<file path="config.mk">
export PLATFORM = ihp-sg13g2
export DESIGN_NAME = uart_tx_serializer
export DESIGN_NICKNAME = d
export VERILOG_FILES = /design/src/rtl/uart_pkg.sv /design/src/rtl/uart_baud_gen.sv /design/src/rtl/uart_tx_serializer.sv
export SDC_FILE = /design/constraint.sdc
export NUM_CORES = 1
export LEC_CHECK = 0
export BUFFER_PORTS_ARGS = -buffer_cell sg13g2_buf_2
export CORE_ASPECT_RATIO = 1.25
export CORE_MARGIN = 22
export CORE_UTILIZATION = 35
export CTS_BUF_LIST = sg13g2_buf_4
export CTS_CLUSTER_DIAMETER = 120
export DETAILED_ROUTE_END_ITERATION = 10
export HOLD_SLACK_MARGIN = 0.15
export PLACE_DENSITY = 0.52
export SYNTH_ARGS = -nofsm -noshare
export SYNTH_HDL_FRONTEND = slang
export SYNTH_HIERARCHICAL = 1
export SYNTH_SLANG_ARGS = --single-unit
</file>
<file path="constraint.sdc">
create_clock -name clk -period 1.4 [get_ports clk]
set_clock_uncertainty 0.05 [all_clocks]
set_input_delay 0.07 -clock clk [delete_from_list [all_inputs] [get_ports clk]]
set_output_delay 0.07 -clock clk [all_outputs]
set_load 0.03 [all_outputs]
</file>
<file path="src/rtl/uart_pkg.sv">
`default_nettype none
// +--------------------------------------------------------------------------+
// | Module   : uart_pkg                                                      |
// | Purpose  : Shared UART definitions: frame state encoding, data width,    |
// |            default bit timing and a parity helper. Shared by the         |
// |            transmitter and the planned receiver.                         |
// | Ports    : none (package)                                                |
// | Revision : 1.0 - initial release                                         |
// +--------------------------------------------------------------------------+
package uart_pkg;

  localparam int UART_DATA_BITS            = 8;
  localparam int UART_DEFAULT_CLKS_PER_BIT = 434;

  localparam logic [2:0] UART_ST_IDLE   = 3'd0;
  localparam logic [2:0] UART_ST_START  = 3'd1;
  localparam logic [2:0] UART_ST_DATA   = 3'd2;
  localparam logic [2:0] UART_ST_PARITY = 3'd3;
  localparam logic [2:0] UART_ST_STOP   = 3'd4;

  typedef enum logic [2:0] {
    ST_IDLE   = UART_ST_IDLE,
    ST_START  = UART_ST_START,
    ST_DATA   = UART_ST_DATA,
    ST_PARITY = UART_ST_PARITY,
    ST_STOP   = UART_ST_STOP
  } uart_state_e;

  // Even parity: the parity bit makes the total number of ones even.
  function automatic logic uart_even_parity(input logic [UART_DATA_BITS-1:0] data);
    return ^data;
  endfunction

endpackage
`default_nettype wire

</file>
<file path="src/rtl/uart_baud_gen.sv">
`default_nettype none
// +--------------------------------------------------------------------------+
// | Module   : uart_baud_gen                                                 |
// | Purpose  : Bit-period counter. Counts 0..CLKS_PER_BIT-1 and wraps;       |
// |            a synchronous clear restarts the period (used on state entry).|
// | Ports    : clk      - clock, rising edge                                 |
// |            rst      - asynchronous active-high reset                     |
// |            clear_i  - synchronous clear to 0                             |
// |            count_o  - current position within the bit period            |
// |            tick_o   - high on the last cycle of the bit period           |
// | Revision : 1.0 - initial release                                         |
// +--------------------------------------------------------------------------+
module uart_baud_gen #(
  parameter int CLKS_PER_BIT = 434,
  parameter int CNT_W        = 9
) (
  input  logic             clk,
  input  logic             rst,
  input  logic             clear_i,
  output logic [CNT_W-1:0] count_o,
  output logic             tick_o
);

  logic [CNT_W-1:0] count_q;

  assign tick_o  = (count_q == CNT_W'(CLKS_PER_BIT - 1));
  assign count_o = count_q;

  always_ff @(posedge clk or posedge rst) begin
    if (rst) begin
      count_q <= '0;
    end else if (clear_i || tick_o) begin
      count_q <= '0;
    end else begin
      count_q <= count_q + 1'b1;
    end
  end

endmodule
`default_nettype wire

</file>
<file path="src/rtl/uart_tx_serializer.sv">
`default_nettype none
// +--------------------------------------------------------------------------+
// | Module   : uart_tx_serializer                                            |
// | Purpose  : UART transmitter. Detects rising edges of the transmit flag,  |
// |            holds one pending request and shifts the byte out as an 8N1  |
// |            frame (8E1 when UART_TX_PARITY_EN is defined), LSB first.     |
// | Macro    : UART_TX_PARITY_EN - adds an even-parity bit after the data.   |
// | Ports    : clk       - clock, rising edge                                |
// |            rst       - asynchronous active-high reset                    |
// |            tx_start  - transmit request level (edge triggered)           |
// |            tx_data   - byte to send, sampled when the frame is accepted  |
// |            tx        - serial line, idle high (registered)               |
// |            tx_busy   - high from first start-bit cycle to last stop cycle|
// |            tx_done   - one-cycle pulse on the last stop-bit cycle        |
// | Revision : 1.0 - initial release                                         |
// +--------------------------------------------------------------------------+
module uart_tx_serializer
  import uart_pkg::*;
#(
  parameter int CLKS_PER_BIT = UART_DEFAULT_CLKS_PER_BIT
) (
  input  logic                      clk,
  input  logic                      rst,
  input  logic                      tx_start,
  input  logic [UART_DATA_BITS-1:0] tx_data,
  output logic                      tx,
  output logic                      tx_busy,
  output logic                      tx_done
);

  localparam int CNT_W = (CLKS_PER_BIT > 1) ? $clog2(CLKS_PER_BIT) : 1;
  localparam int IDX_W = $clog2(UART_DATA_BITS);

  uart_state_e               state_q, state_d;
  logic                      tx_start_dly_q;
  logic                      pending_q, pending_d;
  logic [UART_DATA_BITS-1:0] shift_q, shift_d;
  logic [IDX_W-1:0]          bit_idx_q, bit_idx_d;
  logic                      tx_q, tx_d;
  logic                      busy_q, busy_d;
  logic                      done_q, done_d;
`ifdef UART_TX_PARITY_EN
  logic                      parity_q, parity_d;
`endif

  logic [CNT_W-1:0]          baud_cnt;
  logic                      baud_tick;
  logic                      baud_clear;
  logic                      start_edge;
  logic                      accept;

  // Bit timer; held at zero in IDLE and restarted whenever the state changes
  // so every state lasts exactly CLKS_PER_BIT cycles.
  uart_baud_gen #(
    .CLKS_PER_BIT (CLKS_PER_BIT),
    .CNT_W        (CNT_W)
  ) u_baud (
    .clk     (clk),
    .rst     (rst),
    .clear_i (baud_clear),
    .count_o (baud_cnt),
    .tick_o  (baud_tick)
  );

  assign baud_clear = (state_d != state_q) || (state_q == ST_IDLE);

  // The delayed copy resets low, so a level already high when reset is
  // released is seen as a fresh request.
  assign start_edge = tx_start & ~tx_start_dly_q;

  // One-deep request: extra edges while a request is pending are absorbed.
  assign pending_d = (pending_q & ~accept) | start_edge;

  // Next-state logic.
  always_comb begin
    state_d   = state_q;
    shift_d   = shift_q;
    bit_idx_d = bit_idx_q;
    accept    = 1'b0;
`ifdef UART_TX_PARITY_EN
    parity_d  = parity_q;
`endif
    case (state_q)
      ST_IDLE: begin
        if (pending_q) begin
          accept    = 1'b1;
          shift_d   = tx_data;
          bit_idx_d = '0;
`ifdef UART_TX_PARITY_EN
          parity_d  = uart_even_parity(tx_data);
`endif
          state_d   = ST_START;
        end
      end
      ST_START: begin
        if (baud_tick) begin
          state_d = ST_DATA;
        end
      end
      ST_DATA: begin
        if (baud_tick) begin
          shift_d   = shift_q >> 1;
          bit_idx_d = bit_idx_q + 1'b1;
          if (bit_idx_q == IDX_W'(UART_DATA_BITS - 1)) begin
`ifdef UART_TX_PARITY_EN
            state_d = ST_PARITY;
`else
            state_d = ST_STOP;
`endif
          end
        end
      end
`ifdef UART_TX_PARITY_EN
      ST_PARITY: begin
        if (baud_tick) begin
          state_d = ST_STOP;
        end
      end
`endif
      ST_STOP: begin
        if (baud_tick) begin
          state_d = ST_IDLE;
        end
      end
      default: begin
        state_d = ST_IDLE;
      end
    endcase
  end

  // Outputs are decoded from the next state and registered, so they change
  // together with the state register and have no path from the inputs.
  always_comb begin
    tx_d = 1'b1;
    case (state_d)
      ST_START:  tx_d = 1'b0;
      ST_DATA:   tx_d = shift_d[0];
`ifdef UART_TX_PARITY_EN
      ST_PARITY: tx_d = parity_d;
`endif
      default:   tx_d = 1'b1;
    endcase
    busy_d = (state_d != ST_IDLE);
    // The counter reaches CLKS_PER_BIT-1 on the cycle after CLKS_PER_BIT-2,
    // so registering this lines the pulse up with the last stop cycle.
    done_d = (state_q == ST_STOP) && (baud_cnt == CNT_W'(CLKS_PER_BIT - 2));
  end

  always_ff @(posedge clk or posedge rst) begin
    if (rst) begin
      state_q        <= ST_IDLE;
      tx_start_dly_q <= 1'b0;
      pending_q      <= 1'b0;
      shift_q        <= '0;
      bit_idx_q      <= '0;
      tx_q           <= 1'b1;
      busy_q         <= 1'b0;
      done_q         <= 1'b0;
`ifdef UART_TX_PARITY_EN
      parity_q       <= 1'b0;
`endif
    end else begin
      state_q        <= state_d;
      tx_start_dly_q <= tx_start;
      pending_q      <= pending_d;
      shift_q        <= shift_d;
      bit_idx_q      <= bit_idx_d;
      tx_q           <= tx_d;
      busy_q         <= busy_d;
      done_q         <= done_d;
`ifdef UART_TX_PARITY_EN
      parity_q       <= parity_d;
`endif
    end
  end

  assign tx      = tx_q;
  assign tx_busy = busy_q;
  assign tx_done = done_q;

endmodule
`default_nettype wire
</file>
# Word-level counts from Yosys, hierarchy flattened

Cells that the tools add are included.

Bits in registers: 28
Bits in latches: 0
RAM bits: 0
ROM bits: 0
Bits of input ports: 11
Logic and storage cells: 51
Memories kept: 0

Add/sub/neg operators: 2
$mul: 0
Div/mod/pow operators: 0
Order comparisons: 0
Equality and inequality tests: 11
Shift operators: 0
Mux-type cells: 16
Bitwise logic cells: 5
Reduce and logical (&&, ||, !) cells: 7

Operators by type and width:

| kind                                                | count |
|---|---|
| two-way mux 3 bit                                   | 7 |
| equality test 9 bit, second input constant          | 2 |
| two-way mux 8 bit                                   | 2 |
| case mux 8 bit (2 select lines)                     | 1 |
| case mux 3 bit (4 select lines)                     | 1 |
| adder 9 x 1 -> 9 bit, second input constant         | 1 |
| two-way mux 9 bit                                   | 1 |
| equality test 3 x 1 -> 1 bit, second input constant | 2 |
| equality test 3 x 2 -> 1 bit, second input constant | 2 |
| equality test 3 bit, second input constant          | 2 |
| case mux 3 bit (2 select lines)                     | 1 |
| adder 3 x 1 -> 3 bit, second input constant         | 1 |
| zero test 3 bit                                     | 1 |
| != test 3 bit                                       | 1 |
| AND reduction 3 bit                                 | 1 |
| nonzero test 3 bit                                  | 1 |
| bitwise AND 1 bit                                   | 2 |
| logical OR 1 bit                                    | 2 |
| two-way mux 1 bit                                   | 2 |
| != test 2 x 1 -> 1 bit, second input constant       | 1 |
| != test 2 bit, second input constant                | 1 |
| inverter 1 bit                                      | 2 |
| case mux 1 bit (2 select lines)                     | 1 |
| nonzero test 2 bit                                  | 1 |
| 2 further kinds                                     | 2 |

# Logic depth before layout (Yosys ltp)

Gate-level depths: netlist of the first run.

Depth in word-level cells: 8
Mapped depth: 10

# By module

The synthesis of the first run kept the hierarchy.

By module, submodules not included:

| module             | instances | cells an instance | area an instance (um^2) | seq. area each (um^2) |
|---|---|---|---|---|
| uart_tx_serializer | 1         | 108               | 1,765.1                 | 930.8 |
| uart_baud_gen      | 1         | 47                | 809.2                   | 440.9 |

# Least setup slack after synthesis of the first run

Ideal clock, no wire load.

Path kind: register -> register
Start point: register u_baud.count_q[0], in the netlist u_baud/count_o[0]
End point: register u_baud.count_q[2], in the netlist u_baud/count_o[2]
Setup time: 0.129 ns
Data arrival time: 1.169 ns
Slack: 0.051 ns
Cell stages (with the launch flop): 11
Buffers on the path: 0
Cell sequence: dfrbpq_1 nand2b_1 or4_1 nor2_1 inv_1 a22oi_1 nor2_1 a21oi_1 inv_1 o21ai_1 nor2_1

Cells in the longest elaborated chain, start to end: 7
Elaborated cells on any way between the ends: 10

RTL lines:

| what                                 | RTL line                                                                       | text |
|---|---|---|
| start: declaration                   | uart_baud_gen.sv:24                                                            | `logic [CNT_W-1:0] count_q;` |
| start signal: assignment             | uart_baud_gen.sv:35                                                            | `count_q <= count_q + 1'b1;` |
| equality test 9 bit *                | uart_baud_gen.sv:26                                                            | `assign tick_o = (count_q == CNT_W'(CLKS_PER_BIT - 1));` |
| named net baud_tick                  | uart_tx_serializer.sv:47                                                       | `logic baud_tick;` |
| two-way mux 3 bit (on tied branches) | uart_tx_serializer.sv:121, uart_tx_serializer.sv:96, uart_tx_serializer.sv:101 |  |
| case mux 3 bit (4 select lines) *    | uart_tx_serializer.sv:83                                                       | `case (state_q)` |
| != test 3 bit *                      | uart_tx_serializer.sv:65                                                       | `assign baud_clear = (state_d != state_q) \|\| (state_q == ST_IDLE);` |
| logical OR 1 bit *                   | uart_tx_serializer.sv:65                                                       |  |
| named net baud_clear                 | uart_tx_serializer.sv:48                                                       | `logic baud_clear;` |
| logical OR 1 bit *                   | uart_baud_gen.sv:32                                                            | `end else if (clear_i \|\| tick_o) begin` |
| two-way mux 9 bit *                  | uart_baud_gen.sv:32                                                            |  |

The timed path passes the listed nets; every way through them passes the cells marked *.
A chain may end at the register's enable or synchronous reset.

# Worst setup path after layout of the first run

Start point: register u_baud.count_q[1], in the netlist u_baud/count_o[1]
End point: register shift_q[5]

Cells in the longest elaborated chain, start to end: 3

RTL lines:

| what                                    | RTL line                  | text |
|---|---|---|
| equality test 9 bit                     | uart_baud_gen.sv:26       |  |
| named net baud_tick                     | uart_tx_serializer.sv:47  |  |
| != test 2 x 1 -> 1 bit (no source line) | -                         |  |
| AND reduction 3 bit (no source line)    | -                         |  |
| end signal: assignment                  | uart_tx_serializer.sv:166 | `shift_q <= shift_d;` |
| end: declaration                        | uart_tx_serializer.sv:37  | `logic [UART_DATA_BITS-1:0] shift_q, shift_d;` |

The timed path passes the listed nets, and every way through them passes these cells.

==> results.json, run 1 <==
{
  "outcome": "complete, no violations",
  "place_congestion": 0.466,
  "numPortBuffers": 13,
  "rrSetupSlack_ps": 110,
  "grt_usage": 0.0365,
  "crit_family": "simple AND/OR/NAND/NOR gates",
  "antenna_cells": 0,
  "die_x_um": 121,
  "synthTopCellsByArea": "dfrbpq_1 (53%), o21ai_1 (5.6%), nor2_1 (4.5%), inv_1 (4.2%), nand3_1 (3.5%)",
  "routedWlPerCell_um": 21.0,
  "dieArea_um2": 16900,
  "cp_max_fo": 8,
  "drv_slew": 0,
  "vias_per_cell": 5.81,
  "fmaxAchievable_ghz": 0.778,
  "ys_types": 28,
  "fin_crit_ps": 1290,
  "vdd_drop_max_uv": 2380,
  "wl_metal4_um": 71,
  "crit_chain": "nand2b_1 -> or4_1 -> nor2_2 -> nor2b_2 -> and2_1 -> buf_4 -> a22oi_1 -> o21ai_1",
  "critPathSlowestCell": "or4_1",
  "clkTransAtPathRegs_ps": 50,
  "crit_start": "u_baud/count_o[1]",
  "ys_warn_count": 4,
  "num_rows": 25,
  "yosys_register_bits": 28,
  "cts-root-buf": "buf_4",
  "cp.arrival_ps": 1300,
  "netlist.area_leader.share": 0.533,
  "cts_max_level": 2,
  "maxSlewHeadroom": 0.909,
  "dp_hpwl_mm": 3.15,
  "die_h_um": 140,
  "antenna_found_initial": 0,
  "initial_core_util": 0.357,
  "worst_pin_slew_ps": 229,
  "dr_wl_metal3_mm": 1.74,
  "yosysSeqAreaShare": 0.533,
  "syn_inst": 155,
  "p_per_area_nw_per_um2": 468,
  "synth.avg_cell_area_um2": 16.6,
  "hp-start": "shift_q[2]",
  "coreArea_um2": 7210,
  "crit_buf_inv": 1,
  "cts_tree": "built",
  "layout.nets": 208,
  "min_path_type": "flip-flop to flip-flop",
  "drtIter0Drc": 37,
  "route.detailed.drc": 0,
  "wl_metal2_mm": 2.28,
  "drv_fanout": 0,
  "first_pass_iters": 4,
  "ios": 14,
  "grt_pass1_vias": 1218,
  "wl_mm": 4.09,
  "routed.top_layer": "Metal4",
  "grt_max_degree": 9,
  "hold_ws_ps": 256,
  "synth_top_cell_by_area": "dfrbpq_1",
  "syn_nets": 166,
  "end_kind": "flip-flop",
  "maxCapViolCount": 0,
  "post-route-period-util": 0.918,
  "worstPathRequired_ps": 1410,
  "drive_gt1_frac": 0.144,
  "post-route-util": 0.414,
  "p_leak_uw": 0.273,
  "ctsLongestPathBuffers": 2,
  "tritoncts.num_buffers": 5,
  "overflow": 0,
  "r2r_start": "u_baud/count_o[1]",
  "vias": 1133,
  "insertion_delay_ps": 200,
  "area_growth_pct": 16.0,
  "hold_viol": 0,
  "netlist_area_um2": 2570,
  "cpPeakStageDelay_ps": 210,
  "drtAntennaViolNets": 0,
  "setup_violations": 0,
  "fill_cells": 471,
  "startpoint_type": "flip-flop",
  "n_tap_cell": 0,
  "criticalPathCategory": "flip-flop to flip-flop",
  "cts_sinks": 28,
  "grt_pass1_wl_mm": 6.78
}
## synth_stat cells
cell type,instances
dfrbpq_1,28
inv_1,20
nor2_1,16
o21ai_1,16
nand3_1,10
nand2_1,9
a22oi_1,7
nand2b_1,6
a21oi_1,5
and2_1,5
nor3_1,4
xor2_1,4
buf_8,3
nand4_1,3
xnor2_1,3
and4_1,2
buf_4,2
nor4_1,2
a21o_1,1
and4_2,1
buf_2,1
mux2_2,1
nand3b_1,1
nor2b_1,1
nor2b_2,1
nor3_2,1
or2_2,1
or4_1,1
## layer usage
layer   global-route usage  vias to the layer above
Metal3              0.0553                       13
Metal2              0.0955                      494
Metal1                   -                      626
Metal4                   0                        0
Metal5                   0                        -
## path summary, 6_finish.rpt
| path | to | cells after the start |
|---|---|---|
| min reg2reg | shift_q[2] | 2 |
| min | shift_q[2] | 2 |
| max in group asynchronous | shift_q[7] | 4 |
| min in group asynchronous | u_baud/count_o[0] | 3 |
| max reg2reg | shift_q[5] | 8 |
| max | shift_q[5] | 8 |
## state kept, by name (all words and copies together), names as in the netlist
signal / flops
bit_idx_q: 3
tx: 1
tx_done: 1
u_baud/count_o: 9
shift_q: 8
pending_q: 1
tx_start_dly_q: 1
tx_busy: 1
state_q: 3
## worst min-delay path: cells and delay by family, from the launching register on
family                 cells  cell delay (ps)
flip-flops                 1              190
AO/OA/AOI/OAI              1               50
buffers and inverters      1               30
## cell usage in the layout, fill, tap and decap left out
master / Yosys / routed
and2_1: 5 / 5
mux2_2: 1 / 1
nor4_1: 2 / 2
xor2_1: 4 / 4
nor2_1: 16 / 15
or4_1: 1 / 1
xnor2_1: 3 / 3
dlygate4sd3_1: 0 / 10
a22oi_1: 7 / 7
a21oi_1: 5 / 4
nand4_1: 3 / 3
nor2_2: 0 / 1
nor2b_2: 1 / 2
nor3_2: 1 / 1
inv_1: 20 / 20
o21ai_1: 16 / 16
buf_2: 1 / 13
or2_2: 1 / 1
buf_1: 0 / 16
buf_8: 3 / 1
and4_1: 2 / 2
a21oi_2: 0 / 1
nand3_1: 10 / 10
dfrbpq_1: 28 / 28
nor3_1: 4 / 4
and4_2: 1 / 1
nand3b_1: 1 / 1
buf_4: 2 / 6
a21o_1: 1 / 1
nand2_1: 9 / 9
nand2b_1: 6 / 6
## metrics by stage
stage,setup slack [ps],cell area [um^2],power (uW),instances,setup TNS [ps]
CTS,3.09,2950,1410,194,0
floorplan,51.2,2570,1090,155,0
detailed placement,12.0,2710,1100,179,0
finish,115,2990,1400,195,0
global placement,47.7,2710,1100,179,0
global route,-5.66,2990,1440,195,-16.0
## layout make-up
type / instances / area (um^2) / share of cell area
clock buffers: 5 / 72.6 / 0.0243
inverters: 20 / 109 / 0.0365
multi-input cells: 101 / 998 / 0.334
flip-flops and latches: 28 / 1370 / 0.459
repair buffers: 41 / 435 / 0.146
## power breakdown
part           internal [uW]  switching, uW
logic                   27.9           18.7
clock network            132            158
registers               1060           3.51
total                   1220            180
## kinds of logic after synthesis
kind of cell | Yosys count | share of synthesized area
flip-flops | 28 | 0.533
XOR/XNOR | 7 | 0.0395
AO/OA/AOI/OAI | 29 | 0.108
buffers and inverters | 26 | 0.0846
AND/OR/NAND/NOR | 64 | 0.227
multiplexers | 1 | 0.00775
## what timing repair did
item	in CTS	in global routing
setup endpoints to repair	0	17
setup buffers	0	1
hold buffers	10	0
resized for setup	0	3
hold endpoints to repair	12	0
Note: power is estimated with default switching activity, not from simulation.
==> inputs of run 2 (changes only) <==
- CORE_UTILIZATION: 35 -> 49
- GPL_ROUTABILITY_DRIVEN: unset -> 1
- PLACE_DENSITY: 0.52 -> 0.7
==> results.json, run 2 (same netlist as run 1, synthesis figures left out) <==
{
  "outcome": "complete, no violations",
  "drtAntennaViolNets": 0,
  "coreArea_um2": 5110,
  "hp-start": "shift_q[3]",
  "place_congestion": 0.483,
  "route.detailed.drc": 0,
  "routedWlPerCell_um": 21.1,
  "tritoncts.num_buffers": 5,
  "fin_crit_ps": 1320,
  "die_x_um": 109,
  "hold_end": "shift_q[3]",
  "grt_usage": 0.0439,
  "setup_violations": 0,
  "grt_pass1_wl_mm": 6.57,
  "n_tap_cell": 0,
  "layout_commonest_cell": "dfrbpq_1",
  "initial_core_util": 0.504,
  "num_rows": 21,
  "rr_worst_depth": 8,
  "worstPathRequired_ps": 1420,
  "cts_setup_buffers": 0,
  "p_leak_uw": 0.147,
  "cp_max_fo": 8,
  "ios": 14,
  "cts_sinks": 28,
  "vias_per_cell": 6.02,
  "dieArea_um2": 13600,
  "wl_mm": 4.05,
  "maxCapViolCount": 0,
  "criticalPathCategory": "flip-flop to flip-flop",
  "overflow": 0,
  "p_per_area_nw_per_um2": 474,
  "vias": 1155,
  "final_cell_mix": "dfrbpq_1 (28), inv_1 (19), o21ai_1 (16), nor2_1 (15), buf_2 (15)",
  "clkTransAtPathRegs_ps": 50,
  "min_path_type": "flip-flop to flip-flop",
  "maxSlewHeadroom": 0.861,
  "grt_pass1_vias": 1089,
  "r2r_end": "shift_q[4]",
  "area_growth_pct": 14.4,
  "dp_cells": 177,
  "die_h_um": 125,
  "total_power_uw": 1400,
  "dp_hpwl_mm": 3.10,
  "end_kind": "flip-flop",
  "cts-root-buf": "buf_4",
  "cts_tree": "built",
  "startpoint_type": "flip-flop",
  "worst_pin_slew_ps": 350,
  "layout.nets": 205,
  "whs_path_depth": 2,
  "insertion_delay_ps": 200,
  "rrSetupSlack_ps": 80,
  "drtIter0Drc": 26,
  "cts_max_level": 2,
  "r2r_start": "u_baud/count_o[1]",
  "drive_gt1_frac": 0.151,
  "hold_viol": 0,
  "ctsLongestPathBuffers": 2,
  "antenna_found_initial": 0,
  "final_cells": 192,
  "numPortBuffers": 13,
  "grt_max_degree": 9,
  "first_pass_iters": 4,
  "drv_fanout": 0,
  "fmaxAchievable_ghz": 0.757,
  "cp.arrival_ps": 1340,
  "post-route-period-util": 0.944,
  "drv_slew": 0,
  "largest_reg_flops": 9,
  "antenna_cells": 0,
  "vdd_drop_max_uv": 3890
}
==> run 2: cell count changes in the layout (fill, tap and decap cells not counted) <==
cell,change
buf_1,-3
inv_2,+1
inv_1,-1
buf_4,-1
buf_8,-1
buf_2,+2
==> run 2: where the power goes <==
part,internal [uW],switching (uW)
combinational,27.9,19.0
sequential,1060,3.80
clock,132,156
==> run 2: what timing repair did <==
item,CTS,global route
hold endpoints to repair,15,0
hold buffers,10,0
endpoints found under the setup margin,0,16
gates resized for setup,0,5
==> run 2: layout make-up <==
| type | instances | area [um^2] |
|---|---|---|
| Sequential cell | 28 | 1370 |
| Multi-Input combinational cell | 101 | 998 |
| Timing Repair Buffer | 38 | 394 |
| Clock buffer | 5 | 72.6 |
| Fill cell | 291 | 2160 |
| Inverter | 20 | 111 |
==> run 2: worst max-delay path, cell delays in order (launching register included) <==
cell and delay (ps):
dfrbpq_1 180, nand2b_1 110, or4_1 220, nor2_2 100, nor2b_2 140, and2_1 130, buf_2 130, a22oi_1 90
o21ai_1 50
==> run 2: metal layers <==
metal   vias to the layer above  part of all wire  track usage  routed length, um
Metal1                      617                 -            -                  -
Metal2                      504              0.57        0.126               2310
Metal3                       34              0.39       0.0591               1580
Metal4                        0             0.040            0                164
Metal5                        -                 0            0                  0
==> run 2: how the worst max path moves through the flow <==
stage | startpoint | endpoint | slack, ps | depth (start not counted)
after detailed placement | u_baud/count_o[1] | u_baud/count_o[8] | 40 | 10
final | u_baud/count_o[1] | shift_q[4] | 80 | 8
after CTS | u_baud/count_o[1] | u_baud/count_o[8] | 30 | 10
after global placement | u_baud/count_o[1] | u_baud/count_o[4] | 90 | 10
after global routing | u_baud/count_o[1] | u_baud/count_o[1] | -10 | 10
after floorplan | u_baud/count_o[0] | u_baud/count_o[2] | 50 | 10
==> run 2: stage by stage <==
stage | setup WS [ps] | TNS, ps | hold WS, ps | util | instance area (um^2)
2_1_floorplan | 51.2 | 0 | 52.2 | - | 2570
3_3_place_gp | 90.9 | 0 | 120 | 0.528 | 2690
3_5_place_dp | 39.4 | 0 | 123 | 0.528 | 2690
4_1_cts | 27.1 | 0 | 259 | 0.574 | 2930
5_1_grt | -14.0 | -64.3 | 278 | 0.577 | 2950
6_report | 79.0 | 0 | 259 | 0.577 | 2950
==> inputs of run 3 (changes only) <==
- ABC_AREA: unset -> 1
==> results.json, run 3 <==
{
  "synth.avg_cell_area_um2": 15.8,
  "cts-root-buf": "buf_4",
  "grt_pass1_wl_mm": 6.57,
  "grt_usage": 0.0485,
  "p_sw_uw": 177,
  "final_cells": 195,
  "p_leak_uw": 0.127,
  "synth_top_cell_by_area": "dfrbpq_1",
  "finalSetupTns_ps": 0,
  "num_rows": 20,
  "rsz0062_at_grt": "false",
  "yosysSeqAreaShare": 0.575,
  "synth_common_cells": "dfrbpq_1 (28), inv_1 (26), nand2_1 (17), nor2_1 (17)",
  "startpoint_type": "flip-flop",
  "fin_crit_ps": 1270,
  "yosys_register_bits": 28,
  "antenna_cells": 0,
  "n_tap_cell": 0,
  "area_growth_pct": 20.6,
  "layout_commonest_cell": "dfrbpq_1",
  "hold_viol": 0,
  "post-route-period-util": 0.910,
  "place_congestion": 0.469,
  "first_pass_iters": 4,
  "p_per_area_nw_per_um2": 484,
  "ys_types": 22,
  "critPathSlowestCell": "dfrbpq_2",
  "multiInputGateArea_um2": 855,
  "clkTransAtPathRegs_ps": 50,
  "maxCapViolCount": 0,
  "synthTopCellsByArea": "dfrbpq_1 (57%), inv_1 (5.9%), nand2_1 (5.2%), nor2_1 (5.2%), nand3_1 (3.8%)",
  "pre_cts_ws_ps": -31.8,
  "cp.arrival_ps": 1290,
  "min_path_type": "flip-flop to flip-flop",
  "power_frac_seq": 0.761,
  "ios": 14,
  "tritoncts.num_buffers": 5,
  "syn_nets": 162,
  "coreArea_um2": 4680,
  "synthFlopType": "dfrbpq_1",
  "final_cell_mix": "dfrbpq_1 (27), inv_1 (25), nor2_1 (17), nand2_1 (17), buf_1 (15)",
  "cp_max_fo": 7,
  "criticalPathCategory": "flip-flop to flip-flop",
  "grt_pass1_vias": 1107,
  "vdd_drop_max_uv": 5430,
  "die_x_um": 106,
  "drv_slew": 0,
  "drive_gt1_frac": 0.159,
  "routedWlPerCell_um": 21.8,
  "ctsLongestPathBuffers": 2,
  "netlist.area_leader.share": 0.575,
  "yosysMostFrequentCell": "dfrbpq_1",
  "initial_core_util": 0.510,
  "drv_fanout": 0,
  "overflow": 0,
  "swShare": 0.127,
  "fmaxAchievable_ghz": 0.785,
  "outcome": "complete, no violations",
  "route.detailed.drc": 0,
  "netlist_area_um2": 2390,
  "vias_per_cell": 5.89,
  "postPlaceCellArea_um2": 2590,
  "die_h_um": 122,
  "grt_max_degree": 9,
  "fill_cells": 255,
  "dieArea_um2": 13000,
  "cts_tree": "built",
  "cts_max_level": 2,
  "cpPeakStageDelay_ps": 210,
  "fin_ws_ps": 127,
  "layout.nets": 208,
  "antenna_found_initial": 0,
  "cts_sinks": 28,
  "largest_reg_flops": 9,
  "syn_inst": 151,
  "wl_mm": 4.26,
  "seqCellArea_um2": 1370,
  "insertion_delay_ps": 190,
  "combPwrFrac": 0.034,
  "drtIter0Drc": 102,
  "finalInstanceArea_um2": 2880,
  "worstPathRequired_ps": 1410,
  "p_int_uw": 1220,
  "vias": 1149,
  "dp_cells": 175,
  "worst_pin_slew_ps": 240,
  "crit_chain": "nor2_1 -> nand3_1 -> nor4_2 -> buf_1 -> nand3_1 -> inv_2 -> buf_2 -> a22oi_1 -> o21ai_1",
  "clkPwrFrac": 0.205,
  "end_kind": "flip-flop",
  "setup_violations": 0,
  "drtAntennaViolNets": 0,
  "cp_common_cell": "nand3_1",
  "numPortBuffers": 13,
  "ys_warn_count": 4,
  "dp_hpwl_mm": 3.24,
  "post-route-util": 0.615,
  "maxSlewHeadroom": 0.904
}
==> run 3: power by group through the flow <==
stage               Clock (uW)  Combinational, uW  Sequential [uW]
finish                     287               47.3             1060
CTS                        299               47.7             1060
global placement             0               29.5             1070
detailed placement           0               30.2             1070
global route               321               51.8             1060
floorplan                    0               15.2             1070
==> run 3: cell families (layout without fill, tap and decap cells) <==
kind of cell    count (synthesis)  in the layout  share of synthesized area
compound gates                 24             24                     0.0987
flops                          28             28                      0.575
simple gates                   70             70                      0.252
buf+inv                        29             73                     0.0745
==> run 3: final timing paths <==
| path | start | endpoint | cells past startpoint | slack (ps) |
|---|---|---|---|---|
| hold reg to reg | tx_start_dly_q | pending_q | 1 | 230 |
| min in group asynchronous | rst | u_baud/count_o[4] | 3 | 420 |
| max in group asynchronous | rst | tx_busy | 4 | 440 |
| hold / removal | tx_start_dly_q | pending_q | 1 | 230 |
| setup reg to reg | u_baud/count_o[2] | shift_q[6] | 9 | 130 |
| setup / recovery | u_baud/count_o[2] | shift_q[6] | 9 | 130 |
==> run 3: worst max-delay path: cells and delay by family (launching register included) <==
kind                   cells  cell delay (ps)
and+or+nand+nor            4              450
buffers and inverters      3              310
DFF                        1              210
AOI/OAI and AO/OA          2              120
==> run 3: layout make-up <==
cell class | instances | area share
timing repair buffer | 39 | 0.139
inverter | 29 | 0.0624
multi-input combinational | 94 | 0.297
sequential | 28 | 0.477
clock buffer | 5 | 0.0252
==> run 3: layer usage <==
metal   up-vias  track usage  wire [um]
Metal5        -            0          0
Metal4        0            0        114
Metal3       21       0.0629       1570
Metal2      518        0.142       2570
Metal1      610            -          -
==> run 3: timing repair <==
| item | CTS | global route |
|---|---|---|
| hold endpoints to repair | 12 | 0 |
| hold buffers | 10 | 0 |
| resized for setup | 1 | 3 |
| pin swaps | 0 | 2 |
| setup buffers | 0 | 5 |
| endpoints found under the setup margin | 7 | 7 |
| cloned | 0 | 0 |
==> run 3: per-stage QoR <==
step                total power [uW]  hold slack [ps]
floorplan                       1090             52.2
global placement                1100              123
detailed placement              1100              125
CTS                             1410              228
global route                    1430              242
finish                          1390              228
